==> src/rtl/vpi_request_arbiter.sv <==
// Round-robin arbiter funnelling NUM_REQ VPI queries onto one bridge, one query in flight.
// Grant to response is 3 cycles minimum; req_ready only in IDLE, br_valid held until br_ready.
module vpi_request_arbiter #(
  parameter int NUM_REQ = 4,
  parameter int DATA_W  = 32,
  parameter int OP_W    = 4,
  parameter int TIMEOUT = 255
) (
  input  logic                       clk,
  input  logic                       rst,
  input  logic [NUM_REQ-1:0]         req_valid,
  output logic [NUM_REQ-1:0]         req_ready,
  input  logic [NUM_REQ*OP_W-1:0]    req_op,
  input  logic [NUM_REQ*DATA_W-1:0]  req_handle,
  output logic [NUM_REQ-1:0]         rsp_valid,
  output logic [DATA_W-1:0]          rsp_data,
  output logic                       rsp_err,
  output logic                       br_valid,
  input  logic                       br_ready,
  output logic [OP_W-1:0]            br_op,
  output logic [DATA_W-1:0]          br_handle,
  input  logic                       br_rsp_valid,
  input  logic [DATA_W-1:0]          br_rsp_data,
  input  logic                       br_rsp_err,
  output logic                       busy,
  output logic [$clog2(NUM_REQ)-1:0] grant_id,
  output logic [7:0]                 drop_cnt
);
  localparam int ID_W = $clog2(NUM_REQ);
  localparam logic [15:0]        WAIT_LAST = 16'(TIMEOUT - 1);
  localparam logic [ID_W-1:0]    LAST_ID   = ID_W'(NUM_REQ - 1);
  localparam logic [NUM_REQ-1:0] ONE       = NUM_REQ'(1);

  typedef enum logic [1:0] {IDLE, ISSUE, WAIT, RESP} state_t;

  state_t            state;
  logic [ID_W-1:0]   prio_ptr;
  logic [15:0]       wait_cnt;

  logic              gnt_any;
  logic [ID_W-1:0]   gnt_idx;
  logic [OP_W-1:0]   gnt_op;
  logic [DATA_W-1:0] gnt_handle;
  int                idx;

  // First valid requester scanning upward from prio_ptr, wrapping at NUM_REQ.
  always_comb begin
    gnt_any    = 1'b0;
    gnt_idx    = '0;
    gnt_op     = '0;
    gnt_handle = '0;
    idx        = 0;
    for (int k = 0; k < NUM_REQ; k++) begin
      idx = int'(prio_ptr) + k;
      if (idx >= NUM_REQ) idx = idx - NUM_REQ;
      if (!gnt_any && req_valid[idx]) begin
        gnt_any    = 1'b1;
        gnt_idx    = ID_W'(idx);
        gnt_op     = req_op[idx*OP_W +: OP_W];
        gnt_handle = req_handle[idx*DATA_W +: DATA_W];
      end
    end
  end

  // The accept strobe must land in the same cycle as the sampled request.
  assign req_ready = (state == IDLE && !rst && gnt_any) ? (ONE << gnt_idx) : '0;

  always_ff @(posedge clk) begin
    if (rst) begin
      state     <= IDLE;
      prio_ptr  <= '0;
      wait_cnt  <= '0;
      drop_cnt  <= '0;
      busy      <= 1'b0;
      grant_id  <= '0;
      br_valid  <= 1'b0;
      br_op     <= '0;
      br_handle <= '0;
      rsp_valid <= '0;
      rsp_data  <= '0;
      rsp_err   <= 1'b0;
    end else begin
      rsp_valid <= '0;
      rsp_data  <= '0;
      rsp_err   <= 1'b0;

      // Only WAIT consumes bridge responses; anything else is late or spurious.
      if (br_rsp_valid && state != WAIT && drop_cnt != 8'hFF)
        drop_cnt <= drop_cnt + 8'd1;

      case (state)
        IDLE: begin
          if (gnt_any) begin
            state     <= ISSUE;
            busy      <= 1'b1;
            grant_id  <= gnt_idx;
            br_valid  <= 1'b1;
            br_op     <= gnt_op;
            br_handle <= gnt_handle;
            prio_ptr  <= (gnt_idx == LAST_ID) ? '0 : gnt_idx + 1'b1;
          end
        end
        ISSUE: begin
          if (br_ready) begin
            state    <= WAIT;
            br_valid <= 1'b0;
            wait_cnt <= '0;
          end
        end
        WAIT: begin
          // A response in the final WAIT cycle beats the timeout.
          if (br_rsp_valid) begin
            state     <= RESP;
            rsp_valid <= ONE << grant_id;
            rsp_data  <= br_rsp_data;
            rsp_err   <= br_rsp_err;
          end else if (wait_cnt == WAIT_LAST) begin
            state     <= RESP;
            rsp_valid <= ONE << grant_id;
            rsp_data  <= '0;
            rsp_err   <= 1'b1;
          end else begin
            wait_cnt <= wait_cnt + 16'd1;
          end
        end
        RESP: begin
          state    <= IDLE;
          busy     <= 1'b0;
          grant_id <= '0;
        end
        default: state <= IDLE;
      endcase
    end
  end

endmodule

==> config.mk <==
export PLATFORM = ihp-sg13g2
export DESIGN_NAME = vpi_request_arbiter
export DESIGN_NICKNAME = d
export VERILOG_FILES = /design/src/rtl/vpi_request_arbiter.sv
export SDC_FILE = /design/constraint.sdc
export NUM_CORES = 1
export LEC_CHECK = 0
export ABC_AREA = 1
export BUFFER_PORTS_ARGS = -buffer_cell sg13g2_buf_2
export CAP_MARGIN = 40
export CORE_ASPECT_RATIO = 1.25
export CORE_MARGIN = 20
export CORE_UTILIZATION = 33
export DETAILED_ROUTE_END_ITERATION = 6
export SLEW_MARGIN = 20
export SYNTH_ARGS = -nofsm -noshare
export SYNTH_HDL_FRONTEND = slang
export SYNTH_SLANG_ARGS = --single-unit
==> constraint.sdc <==
create_clock -name clk -period 1.85 [get_ports clk]
set_clock_uncertainty 0.2 [all_clocks]
set_input_delay 0.0925 -clock clk [delete_from_list [all_inputs] [get_ports clk]]
set_output_delay 0.0925 -clock clk [all_outputs]
set_load 0.005 [all_outputs]
==> results of run 1 <==
placed cells by master (no fill, tap or decap), types with 18 or more instances in the layout:
cell,Yosys,layout
buf_2,7,310
dlygate4sd3_1,0,216
nand2_1,222,214
o21ai_1,150,150
a21oi_1,119,117
inv_1,101,107
tiehi,1,105
dfrbpq_1,105,104
buf_1,41,89
nor2_1,67,63
nor2b_1,41,41
a22oi_1,39,39
nor3_1,22,19
nand2_2,10,18
metal layers:
metal	GRT usage (%)	wire, um
Metal5	0	1
Metal2	23.8	21100
Metal3	14.6	17800
Metal4	0.911	2780
cell usage after synthesis (4+ instances only):
cell / instances
nand2_1: 222
nand2_2: 10
nand3_1: 11
inv_1: 101
buf_2: 7
buf_1: 41
nand2b_1: 7
mux2_1: 4
a21oi_1: 119
nor3_1: 22
nor2b_1: 41
a22oi_1: 39
dfrbpq_1: 105
buf_8: 16
o21ai_1: 150
nand4_1: 4
nor2_1: 67
nor2_2: 7
sequential cells by signal, summed over array words and instances (netlist names):
register,count
br_op,4
rsp_data,32
br_handle,32
br_valid,1
grant_id,2
busy,1
drop_cnt,8
wait_cnt,16
rsp_valid,4
rsp_err,1
prio_ptr,2
state,2
metrics by stage:
| stage | area [sq um] | setup TNS (ps) | util, % |
|---|---|---|---|
| 2_1_floorplan | 13500 | 0 | - |
| 3_3_place_gp | 16100 | 0 | 42.6 |
| 3_5_place_dp | 16100 | 0 | 42.6 |
| 4_1_cts | 20600 | 0 | 54.5 |
| 5_1_grt | 20900 | -767 | 55.2 |
| 6_report | 20900 | 0 | 55.2 |
critical path, delay by kind of cell, from the launching register on:
kind / cells / cell delay [ps]
AOI/OAI and AO/OA: 1 / 100
xor gates and xnor gates: 1 / 150
buffers and inverters: 3 / 260
DFF: 1 / 240
and+or+nand+nor: 6 / 480
worst max-delay path by stage:
stage	startpoint	to	slack, ps	depth (start not counted)
2_1_floorplan	prio_ptr[0]	br_handle[10]	410	13
3_3_place_gp	prio_ptr[0]	br_handle[3]	110	13
3_5_place_dp	prio_ptr[0]	br_handle[3]	70	13
4_1_cts	prio_ptr[0]	req_ready[0]	1	12
5_1_grt	prio_ptr[0]	req_ready[2]	-80	11
6_report	prio_ptr[0]	req_ready[0]	30	11
cell families (layout without fill, tap and decap cells):
group                     count (synthesis)  count (layout)  share of synthesized area [%]
muxes                                     4               4                          0.568
buffers and inverters                   174             762                           11.2
DFF                                     105             105                           40.3
other                                     1             105                         0.0568
and+or+nand+nor                         397             397                           24.5
xor gates and xnor gates                  3               3                          0.341
AOI/OAI and AO/OA                       314             314                           23.1
power groups by stage:
stage / clock (mW) / combinational (mW) / sequential (mW)
detailed placement: 0 / 3.34 / 3.99
global route: 2.13 / 4.63 / 4.01
global placement: 0 / 3.31 / 4.00
CTS: 2.04 / 3.92 / 3.97
floorplan: 0 / 2.28 / 3.91
finish: 1.99 / 4.20 / 3.96
timing repair:
| action | 4_1_cts | 5_1_grt |
|---|---|---|
| setup buffers | 23 | 17 |
| resized for setup | 6 | 53 |
| pin swaps | 6 | 16 |
| setup endpoints to repair | 4 | 40 |
| hold buffers | 216 | 0 |
| cloned | 0 | 0 |
| hold endpoints to repair | 84 | 0 |
final cells by class:
type | count | area, sq um
clock buffer | 17 | 749
multi-input combinational | 718 | 6270
inverter | 106 | 606
fill | 2047 | 16900
clock inverter | 7 | 38.1
tie | 105 | 762
timing repair buffer | 632 | 7340
sequential | 105 | 5150
==> flow_summary.ini, run 1 <==
[status]
run_status = finished with violations
violations = fanout limit

[layout]
syn2layout_area_growth_pct = 63.7
layout.nets = 1870
fin_cells = 1690
drive_gt1_share_pct = 23.0
antenna_cells = 0

[routing]
drc = 0
drt_iter0_drc = 556
routed_via_density = 5.34
firstDrtPassIters = 5
drt_wl_total_mm = 41.7
vias = 9020
wire_per_inst_um = 24.7
drtAntennaViolNets = 0

[setup_path]
critPathMaxFanout = 7
reg2reg_setup_slack_ps = 100
r2r_start = prio_ptr[0]
worstPathCellList = buf_8 > xor2_1 > nand2_2 > nand2_2 > nand2_1 > nand2_2 > a21oi_2 > inv_2 > nand2_2 > nor2_2 > buf_2
cpMostUsedCell = nand2_2
cp_slowest_cell = dfrbpq_2
required_ps = 1560
r2r_end = br_handle[26]
reg2regPathDepth = 12
critPathLaunchType = flop
cp.arrival_ps = 1530
path_class = flop to primary output
slowest_delay_ps = 240
crit_path_end_kind = primary output

[synthesis]
yosysSeqAreaShare_pct = 40.3
yosys_most_used_dff = dfrbpq_1
synth_top_area_share_pct = 40.3
ys_warn_count = 1
ys_seq_elements = 105
synth.largest_area_cell = dfrbpq_1
syn_inst = 998
syn_area_sq_um = 12800
synth_area_leaders = dfrbpq_1 (40%), nand2_1 (13%), o21ai_1 (11%)
syn_avg_cell_area_sq_um = 12.8
synthDistinctLibCells = 33

[global_routing]
grt_pass1_wl_mm = 61.5
antenna_found_initial = 0
grt_max_degree = 17
overflow = 0
gr-usage-all-layers_pct = 9.60
grt_pass1_vias = 8908

[die]
floorplan.initialDensity_pct = 33.7
fp.coreArea_sq_um = 37900
num_io_pins = 274
dieHeight_um = 260
dieArea_sq_um = 56100
fp-row-count = 57
fp.dieW_um = 216
taps = 0

[power_and_ir_drop]
max-vdd-ir-drop_v = 0.00781
p_leak_nw = 1250
cellInternalPower_mw = 7.04
combPwrFrac_pct = 41.4
p_sw_share_pct = 30.6
p_clk_share_pct = 19.6
finalPower_mw = 10.2
power.share.sequential_pct = 39.0
p_per_area_nw_per_um2 = 486
p_sw_mw = 3.11

[worst_hold_path]
hp-start = wait_cnt[6]
hold_depth = 2
hold_path.class = flop to flop
holdPathEnd = wait_cnt[6]

[cts]
ctsHtreeMaxLevel = 4
clk_latency_ps = 300
cts_sinks = 105
cts_root_buffer = buf_8
path_clk_slew_ps = 30
clk_path_buf_depth = 2
cts_tree = done
numCtsBuffers = 17

[timing]
drv_fanout = 1
worstMarginPinSlew_ps = 245
maxSlewHeadroom_pct = 90.2
rsz0062_at_grt = true
setup_violations = 0
finalHoldViolCount = 0
maxSlewViolCount = 0
setup_ws_ps = 30.8
period_needed_ps = 1820
worst_hold_slack_ps = 84.4
min_period_over_period_pct = 98.3
fmax_mhz = 550

[placed_design]
placed_cells = 1419
pre_cts_ws_ps = 72.6
hpwl_mm = 29.4
port_buffers = 273
routabilityCongestion = 0.618

[flow_run]
drv_cap = 0
Note: power is estimated with default switching activity, not from simulation.
==> inputs of run 2 (changes only) <==
CORE_MARGIN = default   (was 20)
==> flow_summary.ini, run 2 (synthesis gave the netlist of run 1 again) <==
[layout]
largest_registers = br_handle x32, rsp_data x32, wait_cnt x16
drive_gt1_share_pct = 22.6
layout.nets = 1866
design_area_sq_um = 20900
multi_input_area_sq_um = 6260
syn2layout_area_growth_pct = 63.7
fin_cells = 1686
final_common_cell = buf_2
seqCellArea_sq_um = 5150
antenna_cells = 0
final_cell_mix = buf_2 (305), dlygate4sd3_1 (223), nand2_1 (217), o21ai_1 (150), a21oi_1 (117)
fillCellCount = 2028

[worst_hold_path]
hold_path.class = primary input to flop

[placed_design]
routabilityCongestion = 0.610
hpwl_mm = 28.8
port_buffers = 273
pre_cts_ws_ps = 3.53
place_area_sq_um = 16100
placed_cells = 1415

[status]
violations = fanout limit
run_status = finished with violations

[global_routing]
overflow = 0
grt_pass1_vias = 9064
gr-usage-all-layers_pct = 10.2
antenna_found_initial = 0
grt_pass1_wl_mm = 63.3
grt_max_degree = 17

[timing]
drv_fanout = 1
setup_violations = 0
finalHoldViolCount = 0
period_needed_ps = 1830
maxSlewHeadroom_pct = 88.8
rsz0062_at_grt = true
worstMarginPinSlew_ps = 280
min_period_over_period_pct = 99.0
maxSlewViolCount = 0
setup_ws_ps = 18.8
fmax_mhz = 546
worst_hold_slack_ps = 11.6

[die]
floorplan.initialDensity_pct = 33.7
taps = 0
dieArea_sq_um = 53800
fp-row-count = 57
num_io_pins = 274
dieHeight_um = 255
fp.coreArea_sq_um = 37900
fp.dieW_um = 211

[cts]
clk_latency_ps = 300
cts_tree = done
clk_path_buf_depth = 2
cts_sinks = 105
ctsHtreeMaxLevel = 4
cts_root_buffer = buf_8
numCtsBuffers = 17
path_clk_slew_ps = 30

[power_and_ir_drop]
finalPower_mw = 10.2
p_leak_nw = 1250
p_per_area_nw_per_um2 = 486
max-vdd-ir-drop_v = 0.00849

[setup_path]
r2r_start = prio_ptr[0]
reg2reg_setup_slack_ps = 90
r2r_end = br_handle[29]
critical_path.endpoint = req_ready[3]
crit_path_end_kind = primary output
critPathLaunchType = flop
required_ps = 1560
critPathLaunch = prio_ptr[0]
path_class = flop to primary output
critPathMaxFanout = 8
reg2regPathDepth = 11
cp.arrival_ps = 1540

[flow_run]
drv_cap = 0

[routing]
firstDrtPassIters = 5
drt_wl_total_mm = 41.7
drt_iter0_drc = 560
routed_via_density = 5.42
drtAntennaViolNets = 0
vias = 9132
drc = 0
wire_per_inst_um = 24.7
## run 2: changes by cell type in the layout (fill, tap and decap cells not counted), sizes merged
cell	change
dlygate4sd3	+7
dlygate4sd2	+1
buf	-12
## run 2: layout make-up
type | instances | area share, %
repair buffers | 628 | 35.1
multi-input cells | 718 | 30.0
flip-flops and latches | 105 | 24.6
tie cells | 105 | 3.65
clock buffers | 17 | 3.58
inverters | 106 | 2.90
clock inverters | 7 | 0.182
## run 2: layer usage
metal	routed length (um)	track usage [%]
Metal2	21000	25.6
Metal3	17800	15.3
Metal4	2810	1.12
Metal5	0	0
## run 2: per-stage QoR
step	util [%]	TNS, ps
finish	55.2	0
global route	55.2	-409
CTS	54.6	0
detailed placement	42.5	0
global placement	42.5	0
floorplan	-	0
## run 2: critical path, stage by stage (launching register included)
cell and delay [ps]:
dfrbpq_2 200, buf_8 90, o21ai_1 170, nand2_2 90, nand2_2 60, inv_2 40
nand2b_1 50, nand2_2 70, buf_8 90, nor2_2 130, buf_2 140, nor2_2 40
buf_2 80
## run 2: worst min-delay path by stage
| stage | start | end | slack [ps] | depth (start not counted) |
|---|---|---|---|---|
| floorplan | br_rsp_valid | rsp_err | -30 | 1 |
| detailed placement | br_rsp_data[11] | rsp_data[11] | 50 | 2 |
| global placement | br_rsp_data[15] | rsp_data[15] | 50 | 2 |
| finish | req_handle[61] | br_handle[29] | 10 | 6 |
| global route | req_handle[61] | br_handle[29] | 10 | 6 |
| CTS | req_handle[61] | br_handle[29] | 2 | 6 |
## run 2: repair_timing
action / CTS / global route
hold buffers: 225 / 0
setup endpoints to repair: 4 / 38
setup buffers: 10 / 13
pin swaps: 6 / 10
resized for setup: 12 / 49
hold endpoints to repair: 91 / 0
## run 2: where the power goes
group	switching [mW]	total [mW]	internal, mW
clock network	0.684	1.99	1.31
logic	2.20	4.18	1.98
registers	0.236	3.98	3.74
total	3.12	10.2	7.03
